<file path="config.mk">
export PLATFORM = ihp-sg13g2
export DESIGN_NAME = fetch_stage
export DESIGN_NICKNAME = d
export VERILOG_FILES = /design/src/rtl/fetch_pkg.sv /design/src/rtl/fetch_stage_inst_fifo.sv /design/src/rtl/fetch_stage.sv
export SDC_FILE = /design/constraint.sdc
export NUM_CORES = 1
export LEC_CHECK = 0
export BUFFER_PORTS_ARGS = -buffer_cell sg13g2_buf_4
export CAP_MARGIN = 20
export CORE_MARGIN = 20
export CORE_UTILIZATION = 45
export CTS_CLUSTER_SIZE = 8
export DETAILED_ROUTE_END_ITERATION = 8
export PLACE_DENSITY = 0.67
export SLEW_MARGIN = 10
export SYNTH_ARGS = -nofsm -noshare
export SYNTH_HDL_FRONTEND = slang
export SYNTH_SLANG_ARGS = --single-unit
</file>
<file path="constraint.sdc">
create_clock -name clock -period 1.6 [get_ports clock]
set_clock_uncertainty 0.1 [all_clocks]
set_input_delay 0.24 -clock clock [delete_from_list [all_inputs] [get_ports clock]]
set_output_delay 0.24 -clock clock [all_outputs]
set_load 0.02 [all_outputs]
</file>
<file path="src/rtl/fetch_pkg.sv">
// Shared definitions for the instruction-fetch stage.
package fetch_pkg;

    localparam logic [31:0] RESET_PC_DEF = 32'h0000_0000;
    localparam logic [31:0] NOP_WORD_DEF = 32'h0000_0000;
    localparam logic [31:0] PC_STEP      = 32'd4;

    typedef enum logic [0:0] {
        StReq,
        StWait
    } fetch_state_e;

    // One instruction-buffer entry: the fetched word and the address it came from.
    typedef struct packed {
        logic [31:0] pc;
        logic [31:0] word;
    } ibuf_entry_t;

endpackage

</file>
<file path="src/rtl/fetch_stage_inst_fifo.sv">
// Instruction buffer: synchronous FIFO of {pc, word}. Flush beats push and pop.
module inst_fifo
    import fetch_pkg::*;
#(
    parameter int unsigned DEPTH = 2
) (
    input  logic                       clock,
    input  logic                       reset,
    input  logic                       push,
    input  logic                       pop,
    input  logic                       flush,
    input  ibuf_entry_t                wdata,
    output ibuf_entry_t                rdata,
    output logic                       full,
    output logic                       empty,
    output logic [$clog2(DEPTH):0]     count
);
    localparam int unsigned AW = $clog2(DEPTH);
    localparam int unsigned CW = AW + 1;

    ibuf_entry_t   mem_q [DEPTH];
    ibuf_entry_t   mem_d [DEPTH];
    logic [AW-1:0] wr_ptr_q, wr_ptr_d;
    logic [AW-1:0] rd_ptr_q, rd_ptr_d;
    logic [CW-1:0] count_q, count_d;
    logic          do_push, do_pop;

    assign full  = (count_q == CW'(DEPTH));
    assign empty = (count_q == '0);
    assign count = count_q;
    assign rdata = mem_q[rd_ptr_q];

    // A pop in the same cycle frees the slot, so a push into a full buffer is fine then.
    assign do_pop  = pop && !empty;
    assign do_push = push && (!full || do_pop);

    // Next-state for pointers, occupancy and storage.
    always_comb begin
        mem_d    = mem_q;
        wr_ptr_d = wr_ptr_q;
        rd_ptr_d = rd_ptr_q;
        count_d  = count_q;
        if (flush) begin
            wr_ptr_d = '0;
            rd_ptr_d = '0;
            count_d  = '0;
        end else begin
            if (do_push) begin
                mem_d[wr_ptr_q] = wdata;
                wr_ptr_d        = wr_ptr_q + 1'b1;
            end
            if (do_pop) begin
                rd_ptr_d = rd_ptr_q + 1'b1;
            end
            count_d = count_q + CW'(do_push) - CW'(do_pop);
        end
    end

    // State registers with synchronous reset.
    always_ff @(posedge clock) begin
        if (reset) begin
            mem_q    <= '{default: '0};
            wr_ptr_q <= '0;
            rd_ptr_q <= '0;
            count_q  <= '0;
        end else begin
            mem_q    <= mem_d;
            wr_ptr_q <= wr_ptr_d;
            rd_ptr_q <= rd_ptr_d;
            count_q  <= count_d;
        end
    end

endmodule

</file>
<file path="src/rtl/fetch_stage.sv">
// Instruction-fetch stage: PC, one-outstanding-request fetch FSM, buffer and decode-facing register.
module fetch_stage
    import fetch_pkg::*;
#(
    parameter logic [31:0] RESET_PC   = RESET_PC_DEF,
    parameter int unsigned IBUF_DEPTH = 2,
    parameter logic [31:0] NOP_WORD   = NOP_WORD_DEF
) (
    input  logic        clock,
    input  logic        reset,
    input  logic        stall_if,
    input  logic        redirect_valid,
    input  logic [31:0] redirect_pc,
    output logic        imem_req,
    output logic [31:0] imem_addr,
    input  logic        imem_valid,
    input  logic [31:0] imem_data,
    output logic [31:0] ir,
    output logic [31:0] pc_out,
    output logic        ir_valid
);
    localparam int unsigned CW = $clog2(IBUF_DEPTH) + 1;

    fetch_state_e  state_q, state_d;
    logic [31:0]   fetch_pc_q, fetch_pc_d;
    logic          drop_q, drop_d;
    logic [31:0]   ir_q, ir_d;
    logic [31:0]   pc_out_q, pc_out_d;
    logic          ir_valid_q, ir_valid_d;

    logic          buf_push, buf_pop, buf_flush, buf_full, buf_empty;
    logic [CW-1:0] buf_count;
    ibuf_entry_t   buf_wdata, buf_rdata;
    logic          in_flight, slot_free;

    assign in_flight = (state_q == StWait);
    assign slot_free = !buf_full && ((buf_count + CW'(in_flight)) < CW'(IBUF_DEPTH));

    // No request while reset or a redirect is pending: the old fetch_pc is about to be replaced.
    assign imem_req  = (state_q == StReq) && slot_free && !reset && !redirect_valid;
    assign imem_addr = fetch_pc_q;

    // fetch_pc already advanced past the in-flight word, so its address is one step back.
    assign buf_wdata = '{pc: fetch_pc_q - PC_STEP, word: imem_data};
    assign buf_flush = redirect_valid;

    assign ir       = ir_q;
    assign pc_out   = pc_out_q;
    assign ir_valid = ir_valid_q;

    inst_fifo #(
        .DEPTH (IBUF_DEPTH)
    ) u_ibuf (
        .clock (clock),
        .reset (reset),
        .push  (buf_push),
        .pop   (buf_pop),
        .flush (buf_flush),
        .wdata (buf_wdata),
        .rdata (buf_rdata),
        .full  (buf_full),
        .empty (buf_empty),
        .count (buf_count)
    );

    // Fetch FSM, PC advance and stale-response drop tracking.
    always_comb begin
        state_d    = state_q;
        fetch_pc_d = fetch_pc_q;
        drop_d     = drop_q;
        buf_push   = 1'b0;
        // Responses are in order, so the first one seen while drop is set is the stale one.
        if (drop_q && imem_valid) begin
            drop_d = 1'b0;
        end
        unique case (state_q)
            StReq: begin
                if (imem_req) begin
                    fetch_pc_d = fetch_pc_q + PC_STEP;
                    state_d    = StWait;
                end
            end
            StWait: begin
                // With drop set, the request issued after the redirect is still outstanding.
                if (imem_valid && !drop_q) begin
                    buf_push = 1'b1;
                    state_d  = StReq;
                end
            end
        endcase
        if (redirect_valid) begin
            buf_push   = 1'b0;
            fetch_pc_d = redirect_pc;
            state_d    = StReq;
            // One bit tracks at most one stale response still to come back.
            drop_d     = (in_flight && drop_q) || ((in_flight || drop_q) && !imem_valid);
        end
    end

    // Decode-facing register: hold on stall, pop or bubble otherwise; redirect wins.
    always_comb begin
        ir_d       = ir_q;
        pc_out_d   = pc_out_q;
        ir_valid_d = ir_valid_q;
        buf_pop    = 1'b0;
        if (redirect_valid) begin
            ir_d       = NOP_WORD;
            ir_valid_d = 1'b0;
        end else if (!stall_if) begin
            if (!buf_empty) begin
                buf_pop    = 1'b1;
                ir_d       = buf_rdata.word;
                pc_out_d   = buf_rdata.pc;
                ir_valid_d = 1'b1;
            end else begin
                ir_d       = NOP_WORD;
                ir_valid_d = 1'b0;
            end
        end
    end

    // State registers with synchronous reset.
    always_ff @(posedge clock) begin
        if (reset) begin
            state_q    <= StReq;
            fetch_pc_q <= RESET_PC;
            drop_q     <= 1'b0;
            ir_q       <= NOP_WORD;
            pc_out_q   <= 32'h0;
            ir_valid_q <= 1'b0;
        end else begin
            state_q    <= state_d;
            fetch_pc_q <= fetch_pc_d;
            drop_q     <= drop_d;
            ir_q       <= ir_d;
            pc_out_q   <= pc_out_d;
            ir_valid_q <= ir_valid_d;
        end
    end

endmodule

</file>
==> results of run 1 <==
## repair_timing
action	in CTS	in global routing
pin swaps	2	8
gates resized for setup	0	6
setup buffers	2	8
hold buffers	13	16
endpoints found under the hold margin	16	20
setup endpoints to repair	3	36
## layer usage
layer / part of all wire / up-vias / routed length (um) / GRT usage
Metal1: - / 5350 / - / -
Metal3: 0.40 / 166 / 18200 / 0.132
Metal4: 0.022 / 2 / 1010 / 0.000134
Metal2: 0.58 / 4475 / 26300 / 0.248
Metal5: 0.00022 / - / 10 / 0
## registers in the layout, summed over array words and instances, names as in the netlist
register	count
in_flight	1
u_ibuf.count	2
drop_q	1
imem_addr	32
pc_out	32
ir	32
ir_valid	1
u_ibuf.wr_ptr_q	1
u_ibuf.rd_ptr_q	1
u_ibuf.mem_q	128
## cells by family (layout without fill, tap and decap cells)
logic type,Yosys count,after routing,share of synthesized area
and+or+nand+nor,526,526,0.208
AOI/OAI and AO/OA,293,293,0.132
DFF,231,231,0.545
buffers and inverters,144,453,0.0519
xor gates and xnor gates,41,41,0.0286
muxes,39,39,0.0341
other,1,231,0.000349
## tightest hold or removal path, stage by stage
cell and delay, ps:
buf_4 60, nand2_1 30, a21oi_1 50
## cells in the mapped netlist (10+ instances only)
master    number  area share
a21oi_1      158       0.069
a22oi_1       34       0.018
and2_1        10      0.0044
buf_1        114       0.040
dfrbpq_1     231        0.54
inv_1         16      0.0042
mux2_1        39       0.034
nand2_1      198       0.069
nand3_1       21      0.0092
nand4_1       14      0.0073
nor2_1       144       0.050
nor2b_1       44       0.019
nor3_1        35       0.015
nor4_1        23       0.012
o21ai_1       95       0.041
xnor2_1       33       0.023
## area by class of cell
class,count,area [sq um],area share
flip-flops and latches,231,11300,0.408
clock buffers,41,1660,0.0599
multi-input cells,899,8420,0.303
inverters,16,87.1,0.00314
clock inverters,1,5.44,0.000196
repair buffers,395,4600,0.166
tie cells,231,1680,0.0604
## through the flow
stage	hold slack (ps)	total power [uW]	cell area, sq um	std cells	setup slack [ps]
after floorplan	176	8480	22400	1505	63.3
after global placement	186	8830	25500	1733	7.47
after detailed placement	189	8830	25500	1733	-6.64
final	22.6	13900	27800	1814	62.0
after CTS	0.782	13900	27400	1790	1.55
after global routing	1.07	14200	27800	1814	-15.3
## final timing paths
kind	cells past startpoint	slack (ps)	endpoint
setup reg to reg	8	60	imem_addr[28]$_SDFFE_PP0P_
setup / recovery	8	60	imem_addr[28]$_SDFFE_PP0P_
hold / removal	3	20	u_ibuf.mem_q[89]$_SDFFE_PP0P_
hold reg to reg	2	190	u_ibuf.mem_q[67]$_SDFFE_PP0P_
## power groups by stage
stage | combinational [uW] | sequential (uW) | clock (uW)
finish | 841 | 8000 | 5050
global route | 926 | 8000 | 5290
CTS | 800 | 8000 | 5090
detailed placement | 774 | 8060 | 0
global placement | 767 | 8060 | 0
floorplan | 412 | 8070 | 0
==> impl_metrics.py, run 1 <==
metrics = {
    "run_status": {
        "status": "finished, final reports clean",
    },
    "global_routing": {
        "grt_pass1_vias": 10200,
        "grt_max_degree": 9,
        "grt_pass1_wl_um": 70500,
        "grt_overflow_total": 0,
        "grt_usage": 0.0919,
        "antenna_found_initial": 0,
    },
    "power": {
        "p_leak_uw": 1.27,
        "ir_drop_v": 0.0145,
        "p_sw_frac": 0.164,
        "seq_power_share": 0.576,
        "p_clk_frac": 0.364,
        "powerDensity_nw_per_um2": 500,
        "switching_power_uw": 2270,
        "pwr-share-comb": 0.061,
        "power.internal_uw": 11600,
    },
    "placed_design": {
        "gp_congestion": 0.522,
        "hpwlAfterDp_um": 35800,
        "port_buffers": 166,
    },
    "timing": {
        "worst_pin_slew_ps": 299,
        "setup_viol": 0,
        "relSlewSlack": 0.881,
        "setup_tns_ps": 0,
        "fmax_mhz": 650,
        "fin_crit_ps": 1540,
        "fin_crit_sh": 0.961,
        "drv_fanout": 0,
        "maxSlewViolCount": 0,
        "hold_viol": 0,
    },
    "critical_path": {
        "crit_path_end_kind": "flip-flop",
        "startpoint": "imem_addr[4]$_SDFFE_PP0P_",
        "cp_slowest_cell": "nor4_1",
        "crit_path_start_kind": "flip-flop",
        "crit_buf_inv": 3,
        "critPathKind": "flip-flop to flip-flop",
        "r2r-start": "imem_addr[4]$_SDFFE_PP0P_",
        "crit_fanout": 7,
        "path_delay_family": "simple AND/OR/NAND/NOR gates",
        "max_stage_delay_ps": 220,
        "crit_arrival_ps": 1610,
        "critPathRequiredTime_ps": 1670,
        "critical_path.cell_chain": "buf_2 > nand3_1 > buf_4 > buf_1 > or3_1 > nor4_1 > xnor2_1 > o21ai_1",
    },
    "clock_network": {
        "clk_pin_slew_ps": 30,
        "cts_tree": "built",
        "htreeDepth": 3,
        "clockBufferDepth": 3,
        "insertion_delay_ps": 300,
        "cts_buffers": 38,
        "cts.sinks": 231,
        "root_buffer": "buf_8",
    },
    "synth": {
        "synthFlopType": "dfrbpq_1",
        "synth_area_per_cell_sq_um": 16.3,
        "ys_seq_area_frac": 0.545,
        "yosysWarnings": 1,
        "synth_seq_cells": 231,
        "synth_cell_types": 32,
        "syn_inst": 1275,
        "netlist_area_sq_um": 20800,
    },
    "floorplan": {
        "die_area_sq_um": 65000,
        "row_count": 56,
        "die_y_um": 255,
        "taps": 0,
        "pin_count": 167,
        "start_util": 0.458,
        "coreArea_sq_um": 45400,
        "die_w_um": 255,
    },
    "final_layout": {
        "final_util": 0.611,
        "final_cell_mix": "dfrbpq_1 (231), tiehi (231), nand2_1 (198)",
        "layout-drive-gt1-share": 0.145,
        "fill_cells": 2389,
        "antenna-diode-count": 0,
        "final_nets": 1881,
        "syn_to_final_growth_pct": 33.6,
    },
    "route": {
        "vias": 9993,
        "drtIter0Drc": 423,
        "first_pass_iters": 4,
        "drc": 0,
        "wl_per_cell_um": 25.1,
        "postRouteAntennaNets": 0,
        "drt-total-wl_um": 45500,
        "viasPerCell": 5.51,
    },
    "hold_path": {
        "hold_path_startpoint": "imem_data[25]",
        "hp-class": "input port to flip-flop",
    },
    "flow_run": {
        "maxCapViolCount": 0,
    },
}
Power figures use the tool's default switching activity.
==> run 2, diff against run 1 <==
--- a/config.mk
+++ b/config.mk
@@ -7,11 +7,13 @@
 export LEC_CHECK = 0
 export BUFFER_PORTS_ARGS = -buffer_cell sg13g2_buf_4
 export CAP_MARGIN = 20
+export CELL_PAD_IN_SITES_DETAIL_PLACEMENT = 1
+export CELL_PAD_IN_SITES_GLOBAL_PLACEMENT = 1
 export CORE_MARGIN = 20
 export CORE_UTILIZATION = 45
 export CTS_CLUSTER_SIZE = 8
 export DETAILED_ROUTE_END_ITERATION = 8
-export PLACE_DENSITY = 0.67
+export PLACE_DENSITY = 0.81
 export SLEW_MARGIN = 10
 export SYNTH_ARGS = -nofsm -noshare
 export SYNTH_HDL_FRONTEND = slang
==> run 2 against run 1 <==
Effect of this change:
- worst setup slack improved by 57 ps
- hold slack about the same
- sequential share of layout area rose by 0.56 points
- core utilization decreased by 0.83 points
- via count grew 0.39%
- sequential power about the same
- critical path depth unchanged
- register-to-register slack improved by 60 ps
- die area is the same
- non-clock buffer count fell by 35
- wire length grew 8.6%
- clock-buffer cell count unchanged
- critical endpoint is now u_ibuf.mem_q[47]$_SDFFE_PP0P_
- largest cell class unchanged
- largest power group unchanged
- highest routed layer is now Metal4
==> impl_metrics.py, run 2 (synthesis results as in run 1) <==
metrics = {
    "timing": {
        "holdWs_ps": 22.7,
        "worst_pin_slew_ps": 257,
        "drv_fanout": 0,
        "fin_crit_ps": 1480,
        "maxSlewViolCount": 0,
        "setup_viol": 0,
        "fmax_mhz": 675,
        "relSlewSlack": 0.897,
        "hold_viol": 0,
        "grt_setup_unrepaired": "false",
        "fin_crit_sh": 0.925,
    },
    "critical_path": {
        "crit_fanout": 8,
        "critPathRequiredTime_ps": 1650,
        "crit_path_start_kind": "flip-flop",
        "crit_arrival_ps": 1530,
        "crit_path_end_kind": "flip-flop",
        "critPathKind": "flip-flop to flip-flop",
    },
    "route": {
        "viasPerCell": 5.64,
        "drc": 0,
        "wl_per_cell_um": 27.8,
        "drt-total-wl_um": 49400,
        "postRouteAntennaNets": 0,
        "first_pass_iters": 4,
        "dr_wl_metal4_um": 848,
        "drtIter0Drc": 453,
        "dr.max_layer_used": "Metal4",
        "vias": 10000,
        "dr_wl_metal3_um": 20300,
        "wl_metal2_um": 28300,
    },
    "final_layout": {
        "design_area_sq_um": 27400,
        "final_nets": 1846,
        "layout-drive-gt1-share": 0.150,
        "antenna-diode-count": 0,
        "largest_register_ffs": 128,
        "fill_cells": 2994,
        "syn_to_final_growth_pct": 31.8,
        "top_register": "u_ibuf.mem_q",
        "final_cell_mix": "dfrbpq_1 (231), tiehi (231), nand2_1 (198)",
    },
    "clock_network": {
        "clockBufferDepth": 3,
        "cts_tree": "built",
        "cts.sinks": 231,
        "cts_buffers": 38,
        "clk_pin_slew_ps": 30,
        "root_buffer": "buf_8",
        "htreeDepth": 3,
        "insertion_delay_ps": 290,
    },
    "floorplan": {
        "pin_count": 167,
        "taps": 0,
        "die_w_um": 255,
        "start_util": 0.458,
        "row_count": 56,
        "die_y_um": 255,
        "coreArea_sq_um": 45400,
        "die_area_sq_um": 65000,
    },
    "hold_path": {
        "hp-class": "input port to flip-flop",
    },
    "placed_design": {
        "gp_congestion": 0.533,
        "dpl-instance-area_sq_um": 25500,
        "port_buffers": 166,
        "hpwlAfterDp_um": 38700,
    },
    "power": {
        "total_power_uw": 13900,
        "ir_drop_v": 0.0165,
        "p_leak_uw": 1.12,
        "powerDensity_nw_per_um2": 507,
    },
    "global_routing": {
        "grt_pass1_wl_um": 76600,
        "antenna_found_initial": 0,
        "grt_usage": 0.0999,
        "grt_max_degree": 9,
        "grt_pass1_vias": 10700,
        "grt_overflow_total": 0,
    },
    "run_status": {
        "status": "finished, final reports clean",
    },
    "flow_run": {
        "maxCapViolCount": 0,
    },
}
run 2: critical path, stage by stage (launching register included):
cell	delay (ps)
dfrbpq_1	180
nor2b_1	100
and3_1	210
and3_2	230
buf_8	120
buf_8	70
buf_2	140
o21ai_1	100
a21oi_1	90
run 2: power by group:
| part | internal [uW] | switching (uW) |
|---|---|---|
| clock | 3320 | 1760 |
| sequential | 7940 | 69.8 |
| combinational | 326 | 472 |
run 2: timing repair:
action	in CTS	in global routing
setup buffers	0	1
gates resized for setup	0	7
hold buffers	3	6
endpoints found under the setup margin	0	19
hold endpoints to repair	4	6
run 2: metal layers:
metal,track usage,vias up
Metal1,-,5286
Metal2,0.266,4637
Metal3,0.145,109
Metal4,0.00194,0
Metal5,0,-
run 2: final cells by class:
cell class	count	area, sq um	share of cell area
flip-flops and latches	231	11300	0.413
multi-input cells	899	8390	0.306
repair buffers	360	4250	0.155
tie cells	231	1680	0.0612
clock buffers	41	1660	0.0607
inverters	16	87.1	0.00318
clock inverters	1	5.44	0.000199
run 2: worst paths after layout:
path                                               startpoint  slack [ps]  cells after the start                             to
worst min register to register  u_ibuf.mem_q[87]$_SDFFE_PP0P_         190                      2  u_ibuf.mem_q[87]$_SDFFE_PP0P_
worst max-delay path                      drop_q$_SDFFE_PP0P_         120                      8  u_ibuf.mem_q[47]$_SDFFE_PP0P_
worst min-delay path                            imem_data[23]          20                      3  u_ibuf.mem_q[87]$_SDFFE_PP0P_
worst max register to register            drop_q$_SDFFE_PP0P_         120                      8  u_ibuf.mem_q[47]$_SDFFE_PP0P_
run 2: through the flow:
stage	setup TNS, ps	worst slack [ps]	std cells	utilization
after floorplan	0	63.3	1505	-
after global placement	-28.0	-11.3	1726	0.562
after detailed placement	-678	-139	1727	0.562
after CTS	0	5.88	1772	0.600
after global routing	0	0.191	1779	0.603
final	0	119	1779	0.603
==> run 3, diff against run 2 <==
--- a/config.mk
+++ b/config.mk
@@ -5,6 +5,7 @@
 export SDC_FILE = /design/constraint.sdc
 export NUM_CORES = 1
 export LEC_CHECK = 0
+export ABC_AREA = 1
 export BUFFER_PORTS_ARGS = -buffer_cell sg13g2_buf_4
 export CAP_MARGIN = 20
 export CELL_PAD_IN_SITES_DETAIL_PLACEMENT = 1
==> run 3 against run 2 <==
Effect of this change:
- non-clock buffer count is 108 higher
- clock power is 0.8% higher
- cell area is 2.5% higher
- flip-flop and latch count stayed put
- the run now ends with setup timing unresolved
- largest power group unchanged
==> impl_metrics.py, run 3 <==
metrics = {
    "global_routing": {
        "grt_pass1_wl_um": 83400,
        "antenna_found_initial": 0,
        "grt_usage": 0.114,
        "grt_max_degree": 9,
        "grt_pass1_vias": 11400,
        "grt_overflow_total": 0,
    },
    "clock_network": {
        "root_buffer": "buf_8",
        "cts_tree": "built",
        "clk_pin_slew_ps": 30,
        "htreeDepth": 3,
        "cts_buffers": 38,
        "insertion_delay_ps": 300,
        "clockBufferDepth": 3,
        "cts.sinks": 231,
    },
    "critical_path": {
        "critPathKind": "flip-flop to flip-flop",
        "crit_arrival_ps": 2750,
        "r2r_cells": 18,
        "crit_fanout": 4,
        "critPathRequiredTime_ps": 1660,
        "crit_path_start_kind": "flip-flop",
        "crit_path_end_kind": "flip-flop",
    },
    "final_layout": {
        "top_register": "u_ibuf.mem_q",
        "antenna-diode-count": 0,
        "final_cells": 1828,
        "final_cell_mix": "tiehi (231), dfrbpq_1 (227), a21oi_1 (225)",
        "layout-drive-gt1-share": 0.211,
        "layout.cells.most_common": "tiehi",
        "syn_to_final_growth_pct": 39.9,
        "final_nets": 1895,
        "design_area_sq_um": 28100,
        "fill_cells": 2863,
        "largest_register_ffs": 128,
    },
    "power": {
        "seq_power_share": 0.568,
        "total_power_uw": 14200,
        "p_leak_uw": 0.976,
        "power.internal_uw": 11700,
        "pwr-share-comb": 0.071,
        "ir_drop_v": 0.00538,
        "p_sw_frac": 0.174,
        "powerDensity_nw_per_um2": 505,
        "p_clk_frac": 0.360,
        "switching_power_uw": 2470,
    },
    "synth": {
        "syn_inst": 1183,
        "synth_top_area_frac": 0.564,
        "ys_seq_area_frac": 0.564,
        "synth.area.top_cells": "dfrbpq_1 (56%), a21oi_1 (11%), o21ai_1 (9.0%), nand2_1 (3.8%), buf_1 (3.0%)",
        "synth_commonest_cells": "a21oi_1 (239), dfrbpq_1 (231), o21ai_1 (199), nand2_1 (105), inv_1 (86)",
        "yosysMostFrequentCell": "a21oi_1",
        "synthFlopType": "dfrbpq_1",
        "netlist_area_sq_um": 20100,
        "yosysWarnings": 1,
        "synth_cell_types": 33,
        "yosys.area.top_type": "dfrbpq_1",
        "synth_area_per_cell_sq_um": 17.0,
        "synth_seq_cells": 231,
    },
    "route": {
        "first_pass_iters": 5,
        "postRouteAntennaNets": 0,
        "drt-total-wl_um": 54800,
        "drtIter0Drc": 594,
        "drc": 0,
        "viasPerCell": 5.86,
        "wl_per_cell_um": 30.0,
        "vias": 10700,
    },
    "timing": {
        "hold_viol": 0,
        "fmax_mhz": 372,
        "setup_viol": 59,
        "fin_crit_sh": 1.68,
        "drv_fanout": 0,
        "holdWs_ps": 38.3,
        "maxSlewViolCount": 0,
        "final.setup.worst_slack_ps": -1090,
        "worst_pin_slew_ps": 271,
        "fin_crit_ps": 2690,
        "grt_setup_unrepaired": "true",
        "relSlewSlack": 0.892,
    },
    "floorplan": {
        "taps": 0,
        "die_area_sq_um": 63100,
        "die_w_um": 251,
        "die_y_um": 251,
        "row_count": 55,
        "coreArea_sq_um": 43800,
        "start_util": 0.458,
        "pin_count": 167,
    },
    "placed_design": {
        "port_buffers": 166,
        "gp_congestion": 0.528,
        "dp.cells": 1729,
        "dp_slack_ps": -903,
        "hpwlAfterDp_um": 37200,
        "dpl-instance-area_sq_um": 25600,
    },
    "run_status": {
        "failed_checks": "setup timing",
        "status": "complete, but fails checks",
    },
    "hold_path": {
        "hp-class": "input port to flip-flop",
        "hold_path_depth": 3,
    },
    "flow_run": {
        "maxCapViolCount": 0,
    },
}
## run 3: worst paths after layout
path                                                       end                           start  slack (ps)
worst max-delay path                imem_addr[29]$_SDFFE_PP0P_       imem_addr[3]$_SDFFE_PP0P_       -1090
worst min-delay path             u_ibuf.mem_q[73]$_SDFFE_PP0P_                    imem_data[9]          40
worst max register to register      imem_addr[29]$_SDFFE_PP0P_       imem_addr[3]$_SDFFE_PP0P_       -1090
worst min register to register  u_ibuf.mem_q[100]$_SDFFE_PP0P_  u_ibuf.mem_q[100]$_SDFFE_PP0P_         190
## run 3: cells by family (layout without fill, tap and decap cells)
family          count (synthesis)  after routing  synth area share
xor+xnor                       26             26            0.0188
buf+inv                       185            600            0.0649
other cells                     1            231          0.000362
flops                         231            231             0.564
mux                            31             31            0.0280
simple gates                  242            242             0.106
compound gates                467            467             0.218
## run 3: repair_timing
| action | CTS | global route |
|---|---|---|
| endpoints found under the hold margin | 0 | 2 |
| resized for setup | 13 | 84 |
| pin swaps | 15 | 57 |
| setup buffers | 115 | 60 |
| hold buffers | 0 | 2 |
| endpoints found under the setup margin | 52 | 116 |
## run 3: routing by layer
metal / GRT usage / wire (um)
Metal5: 0 / 10
Metal4: 0.00813 / 2460
Metal3: 0.155 / 20800
Metal2: 0.312 / 31500
## run 3: power by group through the flow
stage | logic, uW | registers [uW] | clock network, uW
after floorplan | 438 | 8140 | 0
final | 1010 | 8060 | 5110
after CTS | 952 | 8050 | 5100
after global routing | 1110 | 8070 | 5370
after detailed placement | 884 | 8120 | 0
after global placement | 856 | 8110 | 0
## run 3: cell type report
type                    count  area (sq um)  area share
inverters                  90           504      0.0180
tie cells                 231          1680      0.0597
repair buffers            468          5290       0.188
flip-flops and latches    231         11300       0.403
multi-input cells         766          7620       0.271
clock inverters             1          5.44    0.000194
clock buffers              41          1660      0.0593
## run 3: stage by stage
step                 util  TNS [ps]
floorplan               -    -21960
global placement    0.583    -20660
detailed placement  0.583    -28910
CTS                 0.641    -33430
global route        0.641    -45960
finish              0.641    -38640
## run 3: worst max-delay path, stage by stage, from the launching register on
cell,delay [ps]
dfrbpq_2,210
buf_8,80
nand2_2,60
nor3_2,130
nand4_1,110
buf_2,110
nor3_2,140
nand4_1,140
buf_2,120
nor3_2,90
nand4_1,170
nor3_2,170
nand4_1,180
nor3_2,190
buf_1,120
nand2_2,70
o21ai_1,140
nand3_1,130
a21oi_1,90
